File: src/rtl/restoring_signed_divider_if.sv
// Handshake and operand/result bundle for the signed divider.
// The master requests work; the slave is the divider itself.
interface restoring_signed_divider_if;
  logic        start;
  logic [63:0] dividend;
  logic [31:0] divisor;
  logic        busy;
  logic        done;
  logic [31:0] quotient;
  logic [31:0] remainder;
  logic        overflow;
  logic        div_by_zero;

  modport master (
    output start, dividend, divisor,
    input  busy, done, quotient, remainder,
    input  overflow, div_by_zero
  );

  modport slave (
    input  start, dividend, divisor,
    output busy, done, quotient, remainder,
    output overflow, div_by_zero
  );
endinterface

File: src/rtl/restoring_signed_divider.sv
// Radix-2 restoring divider: 64b / 32b signed, one quotient bit per cycle.
// Works on magnitudes and applies the signs when the results are registered.
module restoring_signed_divider (
  input  logic                       clk,
  input  logic                       reset,
  restoring_signed_divider_if.slave  bus
);

  typedef enum logic [1:0] {
    IDLE,
    CALC,
    FINISH
  } state_t;

  state_t      state;
  logic [31:0] rem_r;
  logic [63:0] quo_r;
  logic [31:0] dvs_mag;
  logic [5:0]  count;
  logic        sign_q;
  logic        sign_r;
  logic        dz;
  logic [31:0] dvd_lo;

  logic [63:0] dvd_abs;
  logic [31:0] dvs_abs;
  logic [32:0] rem_sh;
  logic        fits;
  logic [31:0] rem_next;
  logic        ovf;
  logic [31:0] q_out;
  logic [31:0] r_out;

  // Operand magnitudes, one restoring step, and sign-corrected results.
  always_comb begin
    dvd_abs  = bus.dividend[63] ? -bus.dividend : bus.dividend;
    dvs_abs  = bus.divisor[31] ? -bus.divisor : bus.divisor;
    rem_sh   = {rem_r, quo_r[63]};
    fits     = rem_sh >= {1'b0, dvs_mag};
    rem_next = fits ? 32'(rem_sh - {1'b0, dvs_mag})
                    : rem_sh[31:0];
    ovf      = sign_q ? (quo_r > 64'h0000_0000_8000_0000)
                      : (quo_r > 64'h0000_0000_7FFF_FFFF);
    q_out    = sign_q ? -quo_r[31:0] : quo_r[31:0];
    r_out    = sign_r ? -rem_r : rem_r;
  end

  // Control FSM with registered handshake and result outputs.
  always_ff @(posedge clk or posedge reset) begin
    if (reset) begin
      state           <= IDLE;
      rem_r           <= '0;
      quo_r           <= '0;
      dvs_mag         <= '0;
      count           <= '0;
      sign_q          <= 1'b0;
      sign_r          <= 1'b0;
      dz              <= 1'b0;
      dvd_lo          <= '0;
      bus.busy        <= 1'b0;
      bus.done        <= 1'b0;
      bus.quotient    <= '0;
      bus.remainder   <= '0;
      bus.overflow    <= 1'b0;
      bus.div_by_zero <= 1'b0;
    end else begin
      case (state)
        IDLE: begin
          bus.done <= 1'b0;
          if (bus.start) begin
            bus.busy <= 1'b1;
            sign_q   <= bus.dividend[63] ^ bus.divisor[31];
            sign_r   <= bus.dividend[63];
            dvd_lo   <= bus.dividend[31:0];
            dvs_mag  <= dvs_abs;
            quo_r    <= dvd_abs;
            rem_r    <= '0;
            count    <= '0;
            if (bus.divisor == 32'd0) begin
              dz    <= 1'b1;
              state <= FINISH;
            end else begin
              dz    <= 1'b0;
              state <= CALC;
            end
          end
        end
        CALC: begin
          rem_r <= rem_next;
          quo_r <= {quo_r[62:0], fits};
          count <= count + 6'd1;
          if (count == 6'd63) begin
            state <= FINISH;
          end
        end
        FINISH: begin
          bus.busy <= 1'b0;
          bus.done <= 1'b1;
          state    <= IDLE;
          if (dz) begin
            bus.quotient    <= '0;
            bus.remainder   <= dvd_lo;
            bus.overflow    <= 1'b0;
            bus.div_by_zero <= 1'b1;
          end else begin
            bus.quotient    <= q_out;
            bus.remainder   <= r_out;
            bus.overflow    <= ovf;
            bus.div_by_zero <= 1'b0;
          end
        end
        default: state <= IDLE;
      endcase
    end
  end

endmodule
File: src/flat_wrapper.sv
// flat-port wrapper written by rule: the top's interface ports become plain ports
module restoring_signed_divider_flat 
  (clk, reset, bus_start, bus_dividend, bus_divisor, bus_busy, bus_done, bus_quotient, bus_remainder, bus_overflow, bus_div_by_zero);
  restoring_signed_divider_if bus_i ();
  input  logic clk;
  input  logic reset;
  input wire logic [$bits(bus_i.start)-1:0] bus_start;
  input wire logic [$bits(bus_i.dividend)-1:0] bus_dividend;
  input wire logic [$bits(bus_i.divisor)-1:0] bus_divisor;
  output wire logic [$bits(bus_i.busy)-1:0] bus_busy;
  output wire logic [$bits(bus_i.done)-1:0] bus_done;
  output wire logic [$bits(bus_i.quotient)-1:0] bus_quotient;
  output wire logic [$bits(bus_i.remainder)-1:0] bus_remainder;
  output wire logic [$bits(bus_i.overflow)-1:0] bus_overflow;
  output wire logic [$bits(bus_i.div_by_zero)-1:0] bus_div_by_zero;
  assign bus_i.start = bus_start;
  assign bus_i.dividend = bus_dividend;
  assign bus_i.divisor = bus_divisor;
  assign bus_busy = bus_i.busy;
  assign bus_done = bus_i.done;
  assign bus_quotient = bus_i.quotient;
  assign bus_remainder = bus_i.remainder;
  assign bus_overflow = bus_i.overflow;
  assign bus_div_by_zero = bus_i.div_by_zero;
  restoring_signed_divider u_core (.clk(clk), .reset(reset), .bus(bus_i));
endmodule
File: config.mk
export PLATFORM = ihp-sg13g2
export DESIGN_NAME = restoring_signed_divider_flat
export DESIGN_NICKNAME = d
export VERILOG_FILES = /design/src/rtl/restoring_signed_divider_if.sv /design/src/rtl/restoring_signed_divider.sv /design/src/flat_wrapper.sv
export SDC_FILE = /design/constraint.sdc
export NUM_CORES = 1
export LEC_CHECK = 0
export BUFFER_PORTS_ARGS = -buffer_cell sg13g2_buf_1
export CAP_MARGIN = 30
export CORE_MARGIN = 18
export CORE_UTILIZATION = 25
export CTS_BUF_LIST = sg13g2_buf_4 sg13g2_buf_8
export CTS_CLUSTER_SIZE = 5
export DETAILED_ROUTE_END_ITERATION = 10
export GPL_ROUTABILITY_DRIVEN = 0
export PLACE_DENSITY_LB_ADDON = 0.2
export SLEW_MARGIN = 20
export SYNTH_ARGS = -nofsm -noshare
export SYNTH_HDL_FRONTEND = slang
export SYNTH_SLANG_ARGS = --single-unit
File: constraint.sdc
create_clock -name clk -period 8.5 [get_ports clk]
set_input_delay 1.275 -clock clk [delete_from_list [all_inputs] [get_ports clk]]
set_output_delay 1.275 -clock clk [all_outputs]
set_load 0.1 [all_outputs]
==> results.json, run 1 <==
{
  "cts-root-buf": "buf_8",
  "ys_seq_area_share_pct": 41.5,
  "internal_power_mw": 3.14,
  "ir_drop_v": 0.00302,
  "arrival_ns": 4.28,
  "cts_buffer_depth": 3,
  "min_from": "u_core.bus.remainder[3]",
  "setup-tns-final_ns": 0,
  "final_area_um2": 30100,
  "r2r_start": "u_core.rem_r[8]",
  "finalMaxSlewViolations": 0,
  "p_seq_share_pct": 50.4,
  "syn_inst": 1950,
  "worst_clock_skew_ns": 0.0113,
  "clk_latency_ns": 0.32,
  "synth_area_leaders": "dfrbpq_1 (41%), o21ai_1 (9.0%), nand2_1 (6.5%)",
  "crit_path_start": "bus_dividend[0]",
  "gr-total-overflow": 0,
  "hp-class": "reg2reg",
  "io_buffers": 166,
  "cts_max_level": 3,
  "cp-end-kind": "flop",
  "tightestPinTransition_ns": 0.520,
  "finalCritPeriodShare_pct": 48.2,
  "syn-num-nets": 2049,
  "dp_hpwl_mm": 58.4,
  "cts_setup_buffers": 0,
  "maxCapViolCount": 0,
  "hold_violations": 0,
  "synth_ff_type": "dfrbpq_1",
  "ys_types": 34,
  "mostFrequentLayoutCells": "buf_1 (346), o21ai_1 (281), nand2_1 (252)",
  "cts_tree": "done",
  "critPathKind": "in2reg",
  "slew_headroom_pct": 79.3,
  "drv_fanout": 0,
  "antenna_found_initial": 1,
  "ys_ff_latch": 239,
  "totalWireLength_mm": 71.7,
  "path_clk_slew_ns": 0.03,
  "fin_crit_ns": 4.09,
  "synthesis.area_um2": 28200,
  "final_util_pct": 27.0,
  "crit_required_ns": 8.69,
  "cts_buffers": 57,
  "first_pass_iters": 6,
  "instances_no_fill": 2105,
  "p_leak_nw": 5190,
  "rows": 88,
  "grt_pass1_wl_mm": 106,
  "wl_metal3_mm": 33.9,
  "p_sw_share_pct": 30.4,
  "switchingPower_mw": 1.37,
  "dieArea_um2": 138000,
  "worstPathMaxFanout": 6,
  "final_common_cell": "buf_1",
  "metal2_length_mm": 36.4,
  "antenna_cells": 0,
  "rsz0062_at_grt": "no",
  "dp_cells": 2047,
  "yosysTopAreaCellShare_pct": 41.5,
  "p_comb_share_pct": 31.1,
  "cts.sinks": 239,
  "drt.antenna.violating_nets": 0,
  "yosysTopAreaCell": "dfrbpq_1",
  "hold_buffers": 0,
  "grt_pass1_vias": 14228,
  "track_usage_pct": 6.65,
  "cts_resized": 0,
  "start_util_pct": 25.3,
  "yosys_warnings": 1,
  "pwr-share-clk_pct": 18.5,
  "status": "finished, final reports clean",
  "vias_per_cell": 6.45,
  "nets": 2205,
  "die_w_um": 372,
  "power.density_nw_per_um2": 150,
  "wl_metal4_mm": 1.28,
  "n_fill_cell": 7728,
  "taps": 0,
  "grt_max_degree": 9,
  "avgSynthCellArea_um2": 14.5,
  "area_delta_synth_final_pct": 6.69,
  "crit_path_start_kind": "input pin",
  "pin_count": 167,
  "die_height_um": 372,
  "drt_iter0_drc": 635,
  "final_layout_size_suffix_gt1_share_pct": 3.52,
  "wl_per_cell_um": 34.0,
  "core_um2": 112000,
  "vias": 13582,
  "drc": 0,
  "place_area_um2": 28800,
  "max_freq_mhz": 244,
  "rrSetupSlack_ns": 5.28,
  "setup_viol": 0
}
cells by family after synthesis:
logic type | synth area share (%)
xor gates and xnor gates | 10.4
muxes | 1.86
buffers and inverters | 8.21
DFF | 41.5
and+or+nand+nor | 21.6
AOI/OAI and AO/OA | 16.5
synth_stat cells (all sizes together) (35+ instances only):
cell type  instances
a21o              43
a21oi             95
a22oi             35
buf              249
dfrbpq           239
inv               64
nand2            253
nand2b            74
nor2              99
nor2b             45
nor3              60
o21ai            281
xnor2            107
xor2              95
worst max-delay path: stages:
cell      delay (ns)
buf_1           0.12
or4_1           0.31
nor4_2          0.23
nand4_1         0.42
nor4_2          0.27
nand4_1         0.33
nor4_2          0.41
and2_1          0.21
nand2_2         0.09
nor4_2          0.19
nand2b_2        0.10
o21ai_1         0.12
xor2_1          0.13
a21oi_1         0.07
per-layer routing:
metal,track usage (%),vias up,part of all wire (%)
Metal1,-,6976,-
Metal2,15.6,6371,51
Metal3,11.4,233,47
Metal4,0,2,1.8
Metal5,0,-,0.020
sequential cells by signal, summed over array words and instances, names as in the netlist:
register,cells
u_core.bus.done,1
u_core.bus.div_by_zero,1
u_core.dvd_lo,32
u_core.bus.remainder,32
u_core.bus.overflow,1
u_core.bus.busy,1
u_core.count,6
u_core.dz,1
u_core.dvs_mag,32
u_core.sign_r,1
u_core.state,2
u_core.quo_r,64
u_core.sign_q,1
u_core.bus.quotient,32
u_core.rem_r,32
power groups by stage:
stage | clock network (mW) | registers, mW | logic (mW)
after global routing | 0.890 | 2.33 | 1.58
after detailed placement | 0 | 2.30 | 1.41
final | 0.835 | 2.28 | 1.41
after floorplan | 0 | 2.10 | 1.29
after CTS | 0.843 | 2.28 | 1.41
after global placement | 0 | 2.29 | 1.40
per-stage QoR:
stage | hold slack (ns) | power, mW | worst slack (ns)
2_1_floorplan | 0.260 | 3.39 | 2.98
3_3_place_gp | 0.272 | 3.69 | 4.11
3_5_place_dp | 0.275 | 3.70 | 4.10
4_1_cts | 0.283 | 4.54 | 4.46
5_1_grt | 0.290 | 4.79 | 4.15
6_report | 0.279 | 4.52 | 4.41
layout make-up:
| class | instances | area [um2] | area share [%] |
|---|---|---|---|
| multi-input cells | 1398 | 14200 | 47.2 |
| flip-flops and latches | 239 | 11700 | 38.9 |
| repair buffers | 346 | 2510 | 8.33 |
| clock buffers | 57 | 1340 | 4.46 |
| inverters | 64 | 348 | 1.16 |
| clock inverters | 1 | 5.44 | 0.0181 |
worst paths after layout:
| path | endpoint | cells after the start |
|---|---|---|
| max | u_core.quo_r[62] | 14 |
| min | u_core.bus.remainder[3] | 2 |
| max reg2reg | u_core.rem_r[3] | 16 |
| min reg2reg | u_core.bus.remainder[3] | 2 |
| max in group asynchronous | u_core.dvd_lo[11] | 7 |
| min in group asynchronous | u_core.quo_r[58] | 2 |
(Power assumes the default switching activity.)
==> inputs of run 2 (changes only) <==
==> constraint.sdc (replaced) <==
create_clock -name clk -period 3.9 [get_ports clk]
set_input_delay 0.585 -clock clk [delete_from_list [all_inputs] [get_ports clk]]
set_output_delay 0.585 -clock clk [all_outputs]
set_load 0.1 [all_outputs]
==> results.json, run 2 (synthesis gave the netlist of run 1 again) <==
{
  "final_util_pct": 27.0,
  "vias": 13530,
  "area_delta_synth_final_pct": 6.73,
  "tightestPinTransition_ns": 0.521,
  "worstPathMaxFanout": 5,
  "r2r_start": "u_core.rem_r[8]",
  "crit_path_start_kind": "input pin",
  "pin_count": 167,
  "wl_metal3_mm": 34.4,
  "grt_max_degree": 9,
  "min_to": "u_core.state[1]",
  "vias_per_cell": 6.43,
  "final_area_um2": 30100,
  "drt_iter0_drc": 691,
  "hold_buffers": 0,
  "rsz0062_at_grt": "no",
  "slew_headroom_pct": 79.2,
  "pre_cts_ws_ns": 0.419,
  "metal2_length_mm": 35.9,
  "status": "finished, final reports clean",
  "hold_violations": 0,
  "drt.antenna.violating_nets": 0,
  "worst_clock_skew_ns": 0.00801,
  "hp-class": "reg2reg",
  "antenna_cells": 0,
  "hold_ws_ns": 0.245,
  "max_freq_mhz": 314,
  "die_height_um": 372,
  "reg2reg_depth": 15,
  "cts_setup_buffers": 0,
  "setup-tns-final_ns": 0,
  "rows": 88,
  "mostFrequentLayoutCells": "buf_1 (342), o21ai_1 (281), nand2_1 (252)",
  "setup_viol": 0,
  "p_sw_share_pct": 30.3,
  "fin_crit_ns": 3.18,
  "whs_path_depth": 1,
  "pwr-share-clk_pct": 18.5,
  "finalCritPeriodShare_pct": 81.6,
  "r2r_end": "u_core.rem_r[6]",
  "start_util_pct": 25.3,
  "clk_latency_ns": 0.32,
  "dieArea_um2": 138000,
  "cts_resized": 0,
  "crit_required_ns": 4.10,
  "final_common_cell": "buf_1",
  "cts_buffer_depth": 3,
  "arrival_ns": 3.38,
  "cts_buffers": 57,
  "cts.sinks": 239,
  "cts_tree": "done",
  "min_from": "u_core.state[1]",
  "place_area_um2": 28800,
  "wl_per_cell_um": 33.9,
  "largest_reg_flops": 64,
  "die_w_um": 372,
  "p_seq_share_pct": 50.5,
  "drv_fanout": 0,
  "ir_drop_v": 0.00395,
  "cp-end-kind": "flop",
  "track_usage_pct": 6.66,
  "switchingPower_mw": 2.98,
  "maxCapViolCount": 0,
  "cts-root-buf": "buf_8",
  "core_um2": 112000,
  "path_clk_slew_ns": 0.03,
  "antenna_found_initial": 1,
  "wl_metal4_mm": 1.15,
  "totalWireLength_mm": 71.4,
  "power.density_nw_per_um2": 326,
  "nets": 2205,
  "taps": 0,
  "grt_pass1_vias": 14085,
  "cts_max_level": 3,
  "grt_pass1_wl_mm": 106,
  "dp_hpwl_mm": 58.3,
  "gr-total-overflow": 0,
  "internal_power_mw": 6.85,
  "largest-register": "u_core.quo_r",
  "rrSetupSlack_ns": 0.81,
  "critPathKind": "in2reg",
  "final_layout_size_suffix_gt1_share_pct": 3.75,
  "layout_setup_ws_ns": 0.717,
  "finalMaxSlewViolations": 0,
  "p_comb_share_pct": 31.0,
  "drc": 0,
  "first_pass_iters": 5,
  "p_leak_nw": 5200,
  "io_buffers": 166,
  "n_fill_cell": 7726
}
[run 2: changes by cell type in the layout (fill, tap and decap cells not counted)]
cell   delta
buf_1     -4
buf_2     +4
inv_1     -1
inv_2     +1
[run 2: through the flow]
stage               std cells  total power [mW]
CTS                      2105              9.89
floorplan                1950              7.36
finish                   2105              9.83
detailed placement       2047              8.07
global route             2105              10.5
global placement         2047              8.04
[run 2: worst max-delay path by stage]
stage,end,slack [ns],cells past startpoint,start
final,u_core.quo_r[62],0.72,14,bus_dividend[8]
after detailed placement,u_core.quo_r[62],0.42,14,bus_dividend[0]
after CTS,u_core.quo_r[62],0.78,14,bus_dividend[0]
after floorplan,u_core.bus.busy,1.06,1,reset
after global placement,u_core.quo_r[62],0.44,14,bus_dividend[8]
after global routing,u_core.rem_r[9],0.45,15,u_core.rem_r[8]
[run 2: cell type report]
type                            instances  area, um2  area share (%)
Timing Repair Buffer                  346       2520            8.35
Clock buffer                           57       1340            4.46
Multi-Input combinational cell       1398      14200            47.2
Sequential cell                       239      11700            38.8
Inverter                               64        350            1.16
Clock inverter                          1       5.44          0.0181
[run 2: critical path: stages]
cell and delay (ns):
buf_1 0.10, nor4_1 0.35, and4_1 0.24, nand4_1 0.33, nor4_2 0.25, nand4_1 0.38
nor4_2 0.27, and2_1 0.17, nand2_2 0.09, nor4_2 0.21, nand2b_2 0.10, o21ai_1 0.11
xor2_1 0.12, a21oi_1 0.06
[run 2: routing by layer]
| metal | up-vias | global-route usage, % | part of all wire [%] |
|---|---|---|---|
| Metal3 | 173 | 11.6 | 48 |
| Metal2 | 6359 | 15.4 | 50 |
| Metal1 | 6996 | - | - |
| Metal5 | - | 0 | 0.020 |
| Metal4 | 2 | 0.0395 | 1.6 |
[run 2: power groups by stage]
stage               registers (mW)  clock network, mW  logic (mW)
floorplan                     4.55                  0        2.81
global placement              4.99                  0        3.05
detailed placement            5.00                  0        3.07
CTS                           4.98               1.84        3.08
global route                  5.07               1.95        3.44
finish                        4.96               1.82        3.05
==> inputs of run 3 (changes only) <==
==> constraint.sdc (replaced) <==
create_clock -name clk -period 3.05 [get_ports clk]
set_input_delay 0.4575 -clock clk [delete_from_list [all_inputs] [get_ports clk]]
set_output_delay 0.4575 -clock clk [all_outputs]
set_load 0.1 [all_outputs]
==> results.json, run 3 (synthesis gave the netlist of run 1 again) <==
{
  "hold_violations": 0,
  "io_buffers": 166,
  "largest_reg_flops": 64,
  "cts_buffer_depth": 3,
  "cts_tree": "done",
  "cp-end-kind": "flop",
  "cts_buffers": 57,
  "hp-class": "reg2reg",
  "final_common_cell": "buf_1",
  "drv_fanout": 0,
  "antenna_found_initial": 1,
  "ir_drop_v": 0.00809,
  "cts_max_level": 3,
  "r2r_end": "u_core.rem_r[9]",
  "area_delta_synth_final_pct": 8.28,
  "tightestPinTransition_ns": 0.504,
  "pre_cts_ws_ns": -0.0262,
  "worstPathMaxFanout": 8,
  "dp_hpwl_mm": 58.9,
  "setup_viol": 0,
  "totalWireLength_mm": 71.5,
  "grt_pass1_vias": 14377,
  "hold_buffers": 0,
  "wl_per_cell_um": 33.1,
  "largest-register": "u_core.quo_r",
  "reg2reg_depth": 17,
  "drt_iter0_drc": 678,
  "r2r_start": "u_core.rem_r[7]",
  "drt.antenna.violating_nets": 0,
  "finalCritPeriodShare_pct": 90.8,
  "drc": 0,
  "cts-root-buf": "buf_8",
  "final_util_pct": 27.4,
  "rsz0062_at_grt": "no",
  "antenna_cells": 0,
  "rows": 88,
  "endpoint": "u_core.rem_r[9]",
  "crit_required_ns": 3.23,
  "finalMaxSlewViolations": 0,
  "die_w_um": 372,
  "grt_max_degree": 9,
  "final_layout_size_suffix_gt1_share_pct": 4.41,
  "clk_latency_ns": 0.32,
  "first_pass_iters": 5,
  "gr-total-overflow": 0,
  "slew_headroom_pct": 79.9,
  "start_util_pct": 25.3,
  "p_leak_nw": 5170,
  "taps": 0,
  "die_height_um": 372,
  "core_um2": 112000,
  "status": "finished, final reports clean",
  "power.density_nw_per_um2": 414,
  "maxCapViolCount": 0,
  "path_clk_slew_ns": 0.03,
  "nets": 2256,
  "cts.sinks": 239,
  "pin_count": 167,
  "rrSetupSlack_ns": 0.28,
  "crit_path_start_kind": "flop",
  "mostFrequentLayoutCells": "buf_1 (378), o21ai_1 (281), nand2_1 (252)",
  "dieArea_um2": 138000,
  "max_freq_mhz": 361,
  "critPathKind": "reg2reg",
  "vias_per_cell": 6.37,
  "track_usage_pct": 6.61,
  "vias": 13739,
  "worst_clock_skew_ns": 0.0139,
  "crit_path_start": "u_core.rem_r[7]",
  "arrival_ns": 2.95,
  "grt_pass1_wl_mm": 105,
  "fin_crit_ns": 2.77,
  "layout_setup_ws_ns": 0.280
}
run 3: cell count changes in the layout (fill, tap and decap cells not counted), sizes merged:
| cell | previous run | this run |
|---|---|---|
| buf | 403 | 454 |
run 3: how the worst min path moves through the flow:
stage | startpoint | to | cells past startpoint | slack (ns)
floorplan | u_core.dvd_lo[21] | u_core.dvd_lo[21] | 2 | 0.26
global placement | u_core.state[1] | u_core.state[1] | 1 | 0.24
detailed placement | u_core.state[1] | u_core.state[1] | 1 | 0.24
CTS | u_core.state[1] | u_core.state[1] | 1 | 0.25
global route | u_core.state[1] | u_core.state[1] | 1 | 0.27
finish | u_core.state[1] | u_core.state[1] | 1 | 0.25
run 3: worst max-delay path, cell delays in order (launching register included):
cell	delay [ns]
dfrbpq_1	0.19
buf_1	0.21
nor2b_1	0.19
a21oi_1	0.06
o21ai_1	0.10
a221oi_1	0.08
or4_1	0.31
a221oi_1	0.21
or4_1	0.17
nand4_1	0.17
a22oi_1	0.12
buf_2	0.12
a21oi_2	0.10
buf_4	0.12
buf_2	0.12
nor3_1	0.14
xnor2_1	0.10
o21ai_1	0.10
run 3: layout make-up:
type                    instances  area, um2
fillers                      7726      81000
multi-input cells            1398      14200
flip-flops and latches        239      11700
repair buffers                397       2950
clock buffers                  57       1340
inverters                      64        350
clock inverters                 1       5.44
run 3: timing repair:
item,4_1_cts,5_1_grt
hold endpoints to repair,0,0
endpoints found under the setup margin,0,14
gates resized for setup,0,1
setup buffers,0,2
run 3: report_power, final:
group / switching, mW / total [mW] / internal, mW
logic: 2.20 / 4.08 / 1.87
clock network: 0.930 / 2.30 / 1.37
registers: 0.697 / 6.27 / 5.58
run 3: layer usage:
metal,wire length (um),global-route usage [%],share of wire [%],up-vias
Metal3,34400,11.5,48,212
Metal4,1350,0,1.9,4
Metal1,-,-,-,7102
Metal2,35700,15.2,50,6421
Metal5,24,0,0.034,-
run 3: through the flow:
stage,area (um2),power (mW),hold slack (ns),std cells,TNS [ns]
6_report,30600,12.7,0.250,2156,0
5_1_grt,30600,13.5,0.268,2156,0
4_1_cts,30600,12.7,0.251,2154,0
3_5_place_dp,29200,10.4,0.242,2096,-0.0262
3_3_place_gp,29200,10.4,0.242,2096,0
2_1_floorplan,28200,9.41,0.260,1950,0
